==> src/rtl/shift_seq_ctrl_if.sv <==
// Request, result and shift-register strobe bundle of the shift sequencer.
// slave is the controller side; master is the requester/datapath side.
interface shift_seq_ctrl_if #(
  parameter int W  = 4,
  parameter int CW = 3
);
  logic          in_valid;
  logic          in_ready;
  logic [W-1:0]  in_data;
  logic [CW-1:0] in_count;
  logic          sr_load;
  logic          sr_shift_en;
  logic [W-1:0]  sr_d;
  logic [W-1:0]  sr_q;
  logic          out_valid;
  logic          out_ready;
  logic [W-1:0]  out_data;
  logic          busy;
  logic          done;

  modport slave (
    input  in_valid, in_data, in_count, sr_q, out_ready,
    output in_ready, sr_load, sr_shift_en, sr_d, out_valid, out_data, busy, done
  );

  modport master (
    output in_valid, in_data, in_count, sr_q, out_ready,
    input  in_ready, sr_load, sr_shift_en, sr_d, out_valid, out_data, busy, done
  );
endinterface

==> src/rtl/shift_seq_ctrl.sv <==
// Sequencer: load a word into a right shift register, issue paced shift
// pulses, capture the result and hand it back over valid/ready.
module shift_seq_ctrl #(
  parameter int W    = 4,
  parameter int CW   = 3,
  parameter int PACE = 1
) (
  input logic           clk,
  input logic           rst,
  shift_seq_ctrl_if.slave bus
);
  localparam int RW  = $clog2(W + 1);
  localparam int PCW = $clog2(PACE + 1);
  // GAP counts down from PACE-2 to 0, giving PACE-1 quiet cycles
  localparam logic [PCW-1:0] GAP_INIT = PCW'((PACE > 1) ? PACE - 2 : 0);

  typedef enum logic [2:0] {IDLE, LOAD, SHIFT, GAP, CAPTURE, OUTPUT} state_t;

  state_t         state;
  logic [RW-1:0]  rem;
  logic [RW-1:0]  count_clamped;
  logic [PCW-1:0] pace_cnt;
  logic           ready_r, load_r, shift_r, valid_r, busy_r;
  logic [W-1:0]   d_r, q_r;

  always_comb
    count_clamped = (int'(bus.in_count) > W) ? RW'(W) : RW'(bus.in_count);

  always_ff @(posedge clk or posedge rst) begin
    if (rst) begin
      state    <= IDLE;
      rem      <= '0;
      pace_cnt <= '0;
      ready_r  <= 1'b1;
      load_r   <= 1'b0;
      shift_r  <= 1'b0;
      valid_r  <= 1'b0;
      busy_r   <= 1'b0;
      d_r      <= '0;
      q_r      <= '0;
    end else begin
      load_r  <= 1'b0;
      shift_r <= 1'b0;
      case (state)
        IDLE: if (bus.in_valid) begin
          d_r     <= bus.in_data;
          rem     <= count_clamped;
          ready_r <= 1'b0;
          busy_r  <= 1'b1;
          load_r  <= 1'b1;
          state   <= LOAD;
        end
        LOAD: if (rem != '0) begin
          shift_r <= 1'b1;
          state   <= SHIFT;
        end else begin
          state   <= CAPTURE;
        end
        SHIFT: begin
          rem <= rem - RW'(1);
          if (rem == RW'(1)) begin
            state <= CAPTURE;
          end else if (PACE > 1) begin
            pace_cnt <= GAP_INIT;
            state    <= GAP;
          end else begin
            shift_r <= 1'b1;
          end
        end
        GAP: if (pace_cnt == '0) begin
          shift_r <= 1'b1;
          state   <= SHIFT;
        end else begin
          pace_cnt <= pace_cnt - PCW'(1);
        end
        CAPTURE: begin
          q_r     <= bus.sr_q;
          valid_r <= 1'b1;
          state   <= OUTPUT;
        end
        OUTPUT: if (bus.out_ready) begin
          valid_r <= 1'b0;
          busy_r  <= 1'b0;
          ready_r <= 1'b1;
          state   <= IDLE;
        end
        default: state <= IDLE;
      endcase
    end
  end

  // in_ready is masked by rst so a request can never land during reset
  assign bus.in_ready    = ready_r & ~rst;
  assign bus.sr_load     = load_r;
  assign bus.sr_shift_en = shift_r;
  assign bus.sr_d        = d_r;
  assign bus.out_valid   = valid_r;
  assign bus.out_data    = q_r;
  assign bus.busy        = busy_r;
  assign bus.done        = (state == OUTPUT) & bus.out_ready;
endmodule

==> src/flat_wrapper.sv <==
// flat-port wrapper written by rule: the top's interface ports become plain ports
module shift_seq_ctrl_flat 
#(
  parameter int W    = 4,
  parameter int CW   = 3,
  parameter int PACE = 1
)
  (clk, rst, bus_in_valid, bus_in_data, bus_in_count, bus_sr_q, bus_out_ready, bus_in_ready, bus_sr_load, bus_sr_shift_en, bus_sr_d, bus_out_valid, bus_out_data, bus_busy, bus_done);
  shift_seq_ctrl_if #(.W(W), .CW(CW)) bus_i ();
  input logic clk;
  input logic rst;
  input wire logic [$bits(bus_i.in_valid)-1:0] bus_in_valid;
  input wire logic [$bits(bus_i.in_data)-1:0] bus_in_data;
  input wire logic [$bits(bus_i.in_count)-1:0] bus_in_count;
  input wire logic [$bits(bus_i.sr_q)-1:0] bus_sr_q;
  input wire logic [$bits(bus_i.out_ready)-1:0] bus_out_ready;
  output wire logic [$bits(bus_i.in_ready)-1:0] bus_in_ready;
  output wire logic [$bits(bus_i.sr_load)-1:0] bus_sr_load;
  output wire logic [$bits(bus_i.sr_shift_en)-1:0] bus_sr_shift_en;
  output wire logic [$bits(bus_i.sr_d)-1:0] bus_sr_d;
  output wire logic [$bits(bus_i.out_valid)-1:0] bus_out_valid;
  output wire logic [$bits(bus_i.out_data)-1:0] bus_out_data;
  output wire logic [$bits(bus_i.busy)-1:0] bus_busy;
  output wire logic [$bits(bus_i.done)-1:0] bus_done;
  assign bus_i.in_valid = bus_in_valid;
  assign bus_i.in_data = bus_in_data;
  assign bus_i.in_count = bus_in_count;
  assign bus_i.sr_q = bus_sr_q;
  assign bus_i.out_ready = bus_out_ready;
  assign bus_in_ready = bus_i.in_ready;
  assign bus_sr_load = bus_i.sr_load;
  assign bus_sr_shift_en = bus_i.sr_shift_en;
  assign bus_sr_d = bus_i.sr_d;
  assign bus_out_valid = bus_i.out_valid;
  assign bus_out_data = bus_i.out_data;
  assign bus_busy = bus_i.busy;
  assign bus_done = bus_i.done;
  shift_seq_ctrl #(.W(W), .CW(CW), .PACE(PACE)) u_core (.clk(clk), .rst(rst), .bus(bus_i));
endmodule
==> config.mk <==
export PLATFORM = ihp-sg13g2
export DESIGN_NAME = shift_seq_ctrl_flat
export DESIGN_NICKNAME = d
export VERILOG_FILES = /design/src/rtl/shift_seq_ctrl_if.sv /design/src/rtl/shift_seq_ctrl.sv /design/src/flat_wrapper.sv
export SDC_FILE = /design/constraint.sdc
export NUM_CORES = 1
export LEC_CHECK = 0
export ABC_CLOCK_PERIOD_IN_PS = 1000
export BUFFER_PORTS_ARGS = -buffer_cell sg13g2_buf_1
export CORE_AREA = 24 24 88 91
export CTS_CLUSTER_DIAMETER = 60
export DETAILED_ROUTE_END_ITERATION = 7
export DIE_AREA = 0 0 112 115
export PLACE_DENSITY = 0.65
export SLEW_MARGIN = 30
export SYNTH_ARGS = -nofsm -noshare
export SYNTH_HDL_FRONTEND = slang
export SYNTH_SLANG_ARGS = --single-unit
==> constraint.sdc <==
create_clock -name clk -period 1 [get_ports clk]
set_input_delay 0.2 -clock clk [delete_from_list [all_inputs] [get_ports clk]]
set_output_delay 0.2 -clock clk [all_outputs]
set_load 0.01 [all_outputs]
---- After elaboration in Yosys (flattened, before gate mapping) ----
Index checks and enable logic that the tools add are counted.
operators by class
  add/sub/neg operators ................... 2
  $lt $le $gt $ge ......................... 1
  eq/ne operators ......................... 10
  mux-type cells .......................... 23
  bitwise logic cells ..................... 3
  reduce and logical (&&, ||, !) cells .... 10
operators by type and width
  cell                 count
  $mux 3               7
  $pmux 3 s6           1
  $mux 1               10
  $eq 3x1->1 const B   2
  $eq 3x2->1 const B   2
  $eq 3x3->1 const B   2
  $ne 2x2->1 const B   3
  $pmux 1 s2           3
  $pmux 3 s2           1
  $reduce_and 2->1     3
  $reduce_bool 2->1    3
  $reduce_and 4->1     1
  $gt 3x3->1 const B   1
  $logic_not 3->1      1
  $pmux 1 s3           1
  $reduce_and 3->1     1
  $reduce_bool 3->1    1
  $sub 3x1->3 const B  1
  $and 1x1->1          2
  $ne 2x1->1 const B   1
  $not 1->1            1
  $sub 1x1->1 const B  1
word-level totals
  bits in registers ....................... 20
  bits of input ports ..................... 15
  output and inout bits ................... 14

---- Depth between registers and ports, before layout ----
Gate-level depths: netlist (run 1).
  word-level depth ........................ 4
  mapped depth ............................ 5

---- Least setup slack after synthesis (run 1) ----
OpenSTA, ideal clock, no wires.
  path type ............................... reg2reg
  start point ............................. register u_core.state[2]
  end point ............................... register u_core.d_r[0], in the netlist u_core.bus.sr_d[0]
  library setup time ...................... 122 ps
  data arrival time ....................... 679 ps
  slack ................................... 200 ps
  stages on the path, launching flop included .. 6
  cells stage by stage .................... dfrbpq_1 buf_8 nor2_2 and2_1 buf_8 mux2_1
on the way
  word-level cells in the longest chain between the ends .. 2
RTL lines
  item                               line                  RTL
  from (decl)                        shift_seq_ctrl.sv:19  state_t state;
  from (signal assigned)             shift_seq_ctrl.sv:31  state <= IDLE;
  from (signal assigned)             shift_seq_ctrl.sv:51  state <= LOAD;
  from (signal assigned)             shift_seq_ctrl.sv:55  state <= SHIFT;
  $logic_not 3->1                    shift_seq_ctrl.sv:44  case (state)
  $reduce_and 2->1 (no source line)  -
  to (signal assigned)               shift_seq_ctrl.sv:46  d_r <= bus.in_data;
  to (decl)                          shift_seq_ctrl.sv:24  logic [W-1:0] d_r, q_r;
Every way passes these cells.
A chain may end at the register's enable or synchronous reset.

---- Worst setup path in the final report (run 1) ----
  start point ............................. register u_core.state[2]
  end point ............................... register u_core.rem[2]
on the way
  word-level cells in the longest chain between the ends .. 3
RTL lines
  item                                                              line                  RTL
  $eq 3x2->1 or $logic_not 3->1 (tied branches)                     shift_seq_ctrl.sv:44
  $reduce_bool 2->1 (no source line) or $ne 2x2->1 (tied branches)  -
  $reduce_and 2->1 (no source line)                                 -
  to (signal assigned)                                              shift_seq_ctrl.sv:47  rem <= count_clamped;
  to (signal assigned)                                              shift_seq_ctrl.sv:60  rem <= rem - RW'(1);
  to (decl)                                                         shift_seq_ctrl.sv:20  logic [RW-1:0] rem;
Parallel ways exist; a longest one is shown, timed or not.

==> results.json, run 1 <==
{
  "finalClockSkew_ns": 0.008160,
  "route.metal3.wl_microns": 1287,
  "start_kind": "flip-flop",
  "firstDrtPassIters": 4,
  "vdd_drop_max_uv": 6317,
  "area_growth_pct": 22.49,
  "well_tap_count": 0,
  "critical_path_class": "flip-flop to flip-flop",
  "cp.required_ns": 1.06,
  "grt_setup_unrepaired": "true",
  "synth_comb_area_leader": "simple AND/OR/NAND/NOR gates",
  "regArea_sq_um": 934.4,
  "r2r_start": "u_core.state[2]$_DFFE_PP0P_",
  "boundaryPins": 29,
  "power.total_mw": 2.784,
  "wl_metal2_microns": 1843,
  "synth-simple-area-share": 0.1616,
  "r2r_end": "u_core.rem[2]$_DFFE_PP0P_",
  "grt_overflow_total": 0,
  "root_buffer": "buf_2",
  "initial_utilization": 0.3914,
  "synth_seq_cells": 19,
  "grt_pass1_vias": 761,
  "hold_violations": 0,
  "cts_tree": "done",
  "path_clk_slew_ns": 0.06,
  "clockBufferDepth": 2,
  "cp_top_family": "simple AND/OR/NAND/NOR gates",
  "multi_input_area_sq_um": 584.2,
  "viasPerCell": 5.966,
  "synth_fp_nets": 93,
  "hp-class": "primary input to flip-flop",
  "insertion_delay_ns": 0.19,
  "path_buf_inv": 1,
  "postLayoutCellArea_sq_um": 1967,
  "drt-total-wl_microns": 3178,
  "synth_area_leader_cell": "dfrbpq_1",
  "wl_metal4_microns": 47,
  "slowest_stage": "nor3_1",
  "fin_hold_ws_ns": 0.1851,
  "drv_cap": 0,
  "power.density_nw_per_um2": 1416,
  "yosys_warnings": 1,
  "min_to": "u_core.rem[1]$_DFFE_PP0P_",
  "routedWlPerCell_microns": 26.71,
  "synth_xor_area_frac": 0,
  "dr_total_vias": 710,
  "mostFrequentLayoutCell": "buf_1",
  "cts-buffers-inserted": 5,
  "cpPeakStageDelay_ns": 0.22,
  "final_cell_mix": "buf_1, dfrbpq_1, mux2_1",
  "rows": 17,
  "cts_sinks": 19,
  "crit_fanout": 6,
  "syn_inst": 78,
  "r2r_setup_slack_ns": 0.05,
  "nNetsFinal": 135,
  "grt_max_degree": 9,
  "syn_area_sq_um": 1606,
  "path_cells": "buf_1 -> nor3_1 -> nand3_1 -> a221oi_1",
  "slew-limit-headroom": 0.9131,
  "grt_pass1_wl_microns": 4946,
  "end_kind": "flip-flop",
  "tightest_slew_ns": 0.2178,
  "drv_fanout": 0,
  "rr_worst_depth": 4,
  "static-leakage-power_nw": 142.9,
  "io_buffer_count": 28,
  "fin_tns_setup_ns": 0,
  "route.detailed.drc": 0,
  "period_share": 0.9536,
  "outcome": "completed",
  "cts_max_level": 2,
  "hp-start": "bus_in_count[1]",
  "final_cells": 119,
  "die_w_microns": 112,
  "cp_data_arrival_time_ns": 1.01,
  "grtUsageTotal": 0.03755,
  "drt_iter0_markers": 41,
  "yosys.area.top_type_share": 0.5797,
  "dpl_cell_area_sq_um": 1862,
  "dp_cells": 111,
  "period_needed_ns": 0.9536,
  "die-area_sq_um": 12880,
  "die-height_microns": 115,
  "antenna_found_initial": 0,
  "whs_path_depth": 3,
  "yosysSeqAreaShare": 0.5797,
  "synth_mux_area_frac": 0.1017,
  "drive_gt1_frac": 0.1597,
  "ys_types": 25,
  "synth_area_leaders": "dfrbpq_1, mux2_1, a21oi_1, a221oi_1, nor2_1",
  "fmax_ghz": 1.049,
  "fillers": 249,
  "coreArea_sq_um": 4102,
  "globalplace.congestion": 0.4938,
  "finalSetupViolations": 0,
  "slew_viol_final": 0,
  "avgSynthCellArea_sq_um": 20.59,
  "synth_flop_cell": "dfrbpq_1",
  "synth_compound_area_frac": 0.1006,
  "final_antenna_net_count": 0,
  "dp.final_hpwl_microns": 2579,
  "diodes": 0
}
## timing repair
item                       4_1_cts  5_1_grt
resized for setup                1        5
hold endpoints to repair         0        0
setup buffers                    1        1
setup endpoints to repair        1        6
hold buffers                     0        0
gates cloned                     0        0
pin swaps                        0        3
## tightest hold or removal path, delay by kind of cell
| kind | cells | cell delay (ns) |
|---|---|---|
| and+or+nand+nor | 1 | 0.03 |
| AOI/OAI and AO/OA | 1 | 0.06 |
| buffers and inverters | 1 | 0.05 |
## area by class of cell
cell class | count | area share
Clock buffer | 5 | 0.02306
Clock inverter | 1 | 0.002768
Inverter | 6 | 0.01845
Multi-Input combinational cell | 50 | 0.2970
Sequential cell | 19 | 0.4751
Timing Repair Buffer | 38 | 0.1836
## through the flow
| stage | utilization | setup WS (ns) |
|---|---|---|
| finish | 0.4794 | 0.04643 |
| global route | 0.4794 | -0.02118 |
| CTS | 0.4684 | 0.001356 |
| detailed placement | 0.4538 | 0.08582 |
| global placement | 0.4538 | 0.1006 |
| floorplan | - | 0.1996 |
## kinds of logic (layout without fill, tap and decap cells)
group                  Yosys count  after routing
AOI/OAI and AO/OA               15             15
muxes                            9              9
DFF                             19             19
buffers and inverters            9             50
and+or+nand+nor                 26             26
## cell usage after synthesis (2+ instances only)
library cell,count
and4_1,2
inv_1,5
a221oi_1,4
nand2_1,2
or2_1,2
mux2_1,9
nand3b_1,2
a21oi_1,8
o21ai_1,2
dfrbpq_1,19
buf_8,2
nor2_1,7
nand3_1,2
## worst max-delay path by stage
stage | from | end | slack, ns | cells after the start
after floorplan | u_core.state[2]$_DFFE_PP0P_ | u_core.bus.sr_d[0]$_DFFE_PP0P_ | 0.20 | 5
after global placement | bus_in_valid | u_core.bus.sr_d[1]$_DFFE_PP0P_ | 0.10 | 4
after detailed placement | u_core.state[1]$_DFFE_PP0P_ | u_core.state[2]$_DFFE_PP0P_ | 0.09 | 4
after CTS | u_core.state[0]$_DFFE_PP0P_ | bus_done | 0.001 | 3
after global routing | u_core.state[2]$_DFFE_PP0P_ | bus_done | -0.02 | 4
final | u_core.state[2]$_DFFE_PP0P_ | u_core.rem[2]$_DFFE_PP0P_ | 0.05 | 4
## state kept, by name (all words and copies together), names as in the netlist
| signal | count |
|---|---|
| u_core.bus.sr_d | 4 |
| u_core.bus.out_valid | 1 |
| u_core.state | 3 |
| u_core.ready_r | 1 |
| u_core.bus.sr_shift_en | 1 |
| u_core.bus.busy | 1 |
| u_core.bus.sr_load | 1 |
| u_core.bus.out_data | 4 |
| u_core.rem | 3 |
## where the power goes
part	internal, mW	switching, mW	total, mW
logic	0.431	0.415	0.846
clock network	0.102	0.157	0.259
registers	1.52	0.163	1.68
total	2.05	0.735	2.78
## metal layers
layer	share of wire	global-route usage	vias up
Metal4	0.015	0	0
Metal1	-	-	376
Metal3	0.40	0.05530	14
Metal2	0.58	0.1013	320
Metal5	0	0	-
Note: power is estimated with default switching activity, not from simulation.
==> inputs of run 2 (changes only) <==
--- a/config.mk
+++ b/config.mk
@@ -7,12 +7,12 @@
 export LEC_CHECK = 0
 export ABC_CLOCK_PERIOD_IN_PS = 1000
 export BUFFER_PORTS_ARGS = -buffer_cell sg13g2_buf_1
-export CORE_AREA = 24 24 88 91
+export CORE_AREA = 24 24 87 90
 export CTS_CLUSTER_DIAMETER = 60
 export DETAILED_ROUTE_END_ITERATION = 7
-export DIE_AREA = 0 0 112 115
-export PLACE_DENSITY = 0.65
-export SLEW_MARGIN = 30
+export DIE_AREA = 0 0 111 114
+export PLACE_DENSITY = 0.67
+export SLEW_MARGIN = 20
 export SYNTH_ARGS = -nofsm -noshare
 export SYNTH_HDL_FRONTEND = slang
 export SYNTH_SLANG_ARGS = --single-unit
==> run 2 against run 1 <==
Against the previous run:
- design area shrank 4.5%
- via count fell by 6.5%
- combinational power is 6.0% lower
- hold slack improved by 0.011 ns
- non-clock buffer count down 1
- die area decreased by 1.8%
- critical path depth shrank 1
- sequential share of layout area is 2.2 points higher
- global-route usage down 0.36 points
- cell count shrank 0.84%
- clock skew decreased by 0.0030 ns
- sequential power about the same
==> results.json, run 2 (same netlist as run 1, synthesis figures left out) <==
{
  "dr_total_vias": 664,
  "mostFrequentLayoutCell": "buf_1",
  "viasPerCell": 5.627,
  "cts_sinks": 19,
  "cp_data_arrival_time_ns": 0.71,
  "r2r_start": "u_core.state[1]$_DFFE_PP0P_",
  "hp-class": "primary input to flip-flop",
  "cp.required_ns": 0.80,
  "cts_tree": "done",
  "grt_setup_unrepaired": "false",
  "firstDrtPassIters": 4,
  "dp.final_hpwl_microns": 2306,
  "static-leakage-power_nw": 125.8,
  "path_clk_slew_ns": 0.05,
  "final_cell_mix": "buf_1, dfrbpq_1, mux2_1",
  "slowest_stage": "dfrbpq_1",
  "hp-start": "bus_sr_q[1]",
  "grt_pass1_vias": 724,
  "power.total_mw": 2.723,
  "rows": 16,
  "insertion_delay_ns": 0.19,
  "coreArea_sq_um": 3803,
  "path_cells": "inv_2 -> nor2_1 -> buf_1",
  "cts_max_level": 2,
  "crit_fanout": 6,
  "routedWlPerCell_microns": 24.59,
  "postLayoutCellArea_sq_um": 1878,
  "final_antenna_net_count": 0,
  "cp-startpoint": "u_core.state[0]$_DFFE_PP0P_",
  "grt_overflow_total": 0,
  "die_w_microns": 111,
  "drive_gt1_frac": 0.1186,
  "slew-limit-headroom": 0.9052,
  "die-height_microns": 114,
  "well_tap_count": 0,
  "fmax_ghz": 1.096,
  "drv_fanout": 0,
  "drt-total-wl_microns": 2902,
  "clockBufferDepth": 2,
  "io_buffer_count": 28,
  "cp_top_family": "flip-flops",
  "critical_path_class": "flip-flop to output port",
  "drv_cap": 0,
  "die-area_sq_um": 12650,
  "root_buffer": "buf_2",
  "nNetsFinal": 134,
  "dpl_cell_area_sq_um": 1800,
  "finalSetupViolations": 0,
  "route.detailed.drc": 0,
  "area_growth_pct": 16.95,
  "antenna_found_initial": 0,
  "period_share": 0.9128,
  "start_kind": "flip-flop",
  "boundaryPins": 29,
  "diodes": 0,
  "power.density_nw_per_um2": 1450,
  "grtUsageTotal": 0.03394,
  "cpPeakStageDelay_ns": 0.26,
  "fin_tns_setup_ns": 0,
  "cts-buffers-inserted": 5,
  "globalplace.congestion": 0.5325,
  "cts_hold_buf": 0,
  "vdd_drop_max_uv": 6128,
  "grt_max_degree": 9,
  "initial_utilization": 0.4222,
  "period_needed_ns": 0.9128,
  "hold_violations": 0,
  "finalClockSkew_ns": 0.005146,
  "end_kind": "output port",
  "outcome": "completed",
  "path_buf_inv": 2,
  "slew_viol_final": 0,
  "drt_iter0_markers": 18,
  "tightest_slew_ns": 0.2376,
  "grt_pass1_wl_microns": 4514
}
==> run 2: changes by cell type in the layout (fill, tap and decap cells not counted), sizes merged <==
cell,delta
buf,-1
==> run 2: final timing paths <==
kind	endpoint	slack, ns	cells after the start
max	bus_done	0.09	3
min	u_core.bus.out_data[1]$_DFFE_PP0P_	0.20	2
max reg2reg	u_core.bus.sr_d[1]$_DFFE_PP0P_	0.12	4
min reg2reg	u_core.state[0]$_DFFE_PP0P_	0.30	1
max in group asynchronous	u_core.bus.out_data[1]$_DFFE_PP0P_	0.48	3
min in group asynchronous	u_core.bus.out_data[0]$_DFFE_PP0P_	0.33	2
==> run 2: where the power goes <==
group          internal (mW)  switching (mW)
combinational          0.391           0.403
clock                  0.102           0.157
sequential              1.52           0.152
==> run 2: what timing repair did <==
action / CTS / global route
hold endpoints to repair: 0 / 0
setup buffers: 1 / 2
gates resized for setup: 0 / 3
setup endpoints to repair: 1 / 1
==> run 2: per-stage QoR <==
stage          worst slack [ns]  hold WS (ns)    util  cells
2_1_floorplan            0.1996        0.2773       -     78
3_3_place_gp            0.08166        0.2996  0.4733    109
3_5_place_dp            0.07855        0.2961  0.4733    109
4_1_cts                0.005231        0.1841  0.4886    116
5_1_grt                 0.01979        0.1642  0.4938    118
6_report                0.08719        0.1959  0.4938    118
==> run 2: layer usage <==
metal   wire length, microns  up-vias  track usage
Metal1                     -      374            -
Metal2                  1595      282      0.08369
Metal3                  1279        8      0.05570
Metal4                    26        0            0
Metal5                     0        -            0
==> run 2: worst reg2reg max path, stage delays in order, from the launching register on <==
cell and delay (ns):
dfrbpq_2 0.22, buf_1 0.09, nor2b_2 0.05, and2_1 0.20
mux2_1 0.20
==> run 2: area by class of cell <==
type                            count  area [sq um]
Clock buffer                        5         45.36
Timing Repair Buffer               37         272.2
Clock inverter                      1         5.443
Inverter                            6         36.29
Multi-Input combinational cell     50         584.2
Sequential cell                    19         934.4
Fill cell                         232          1925
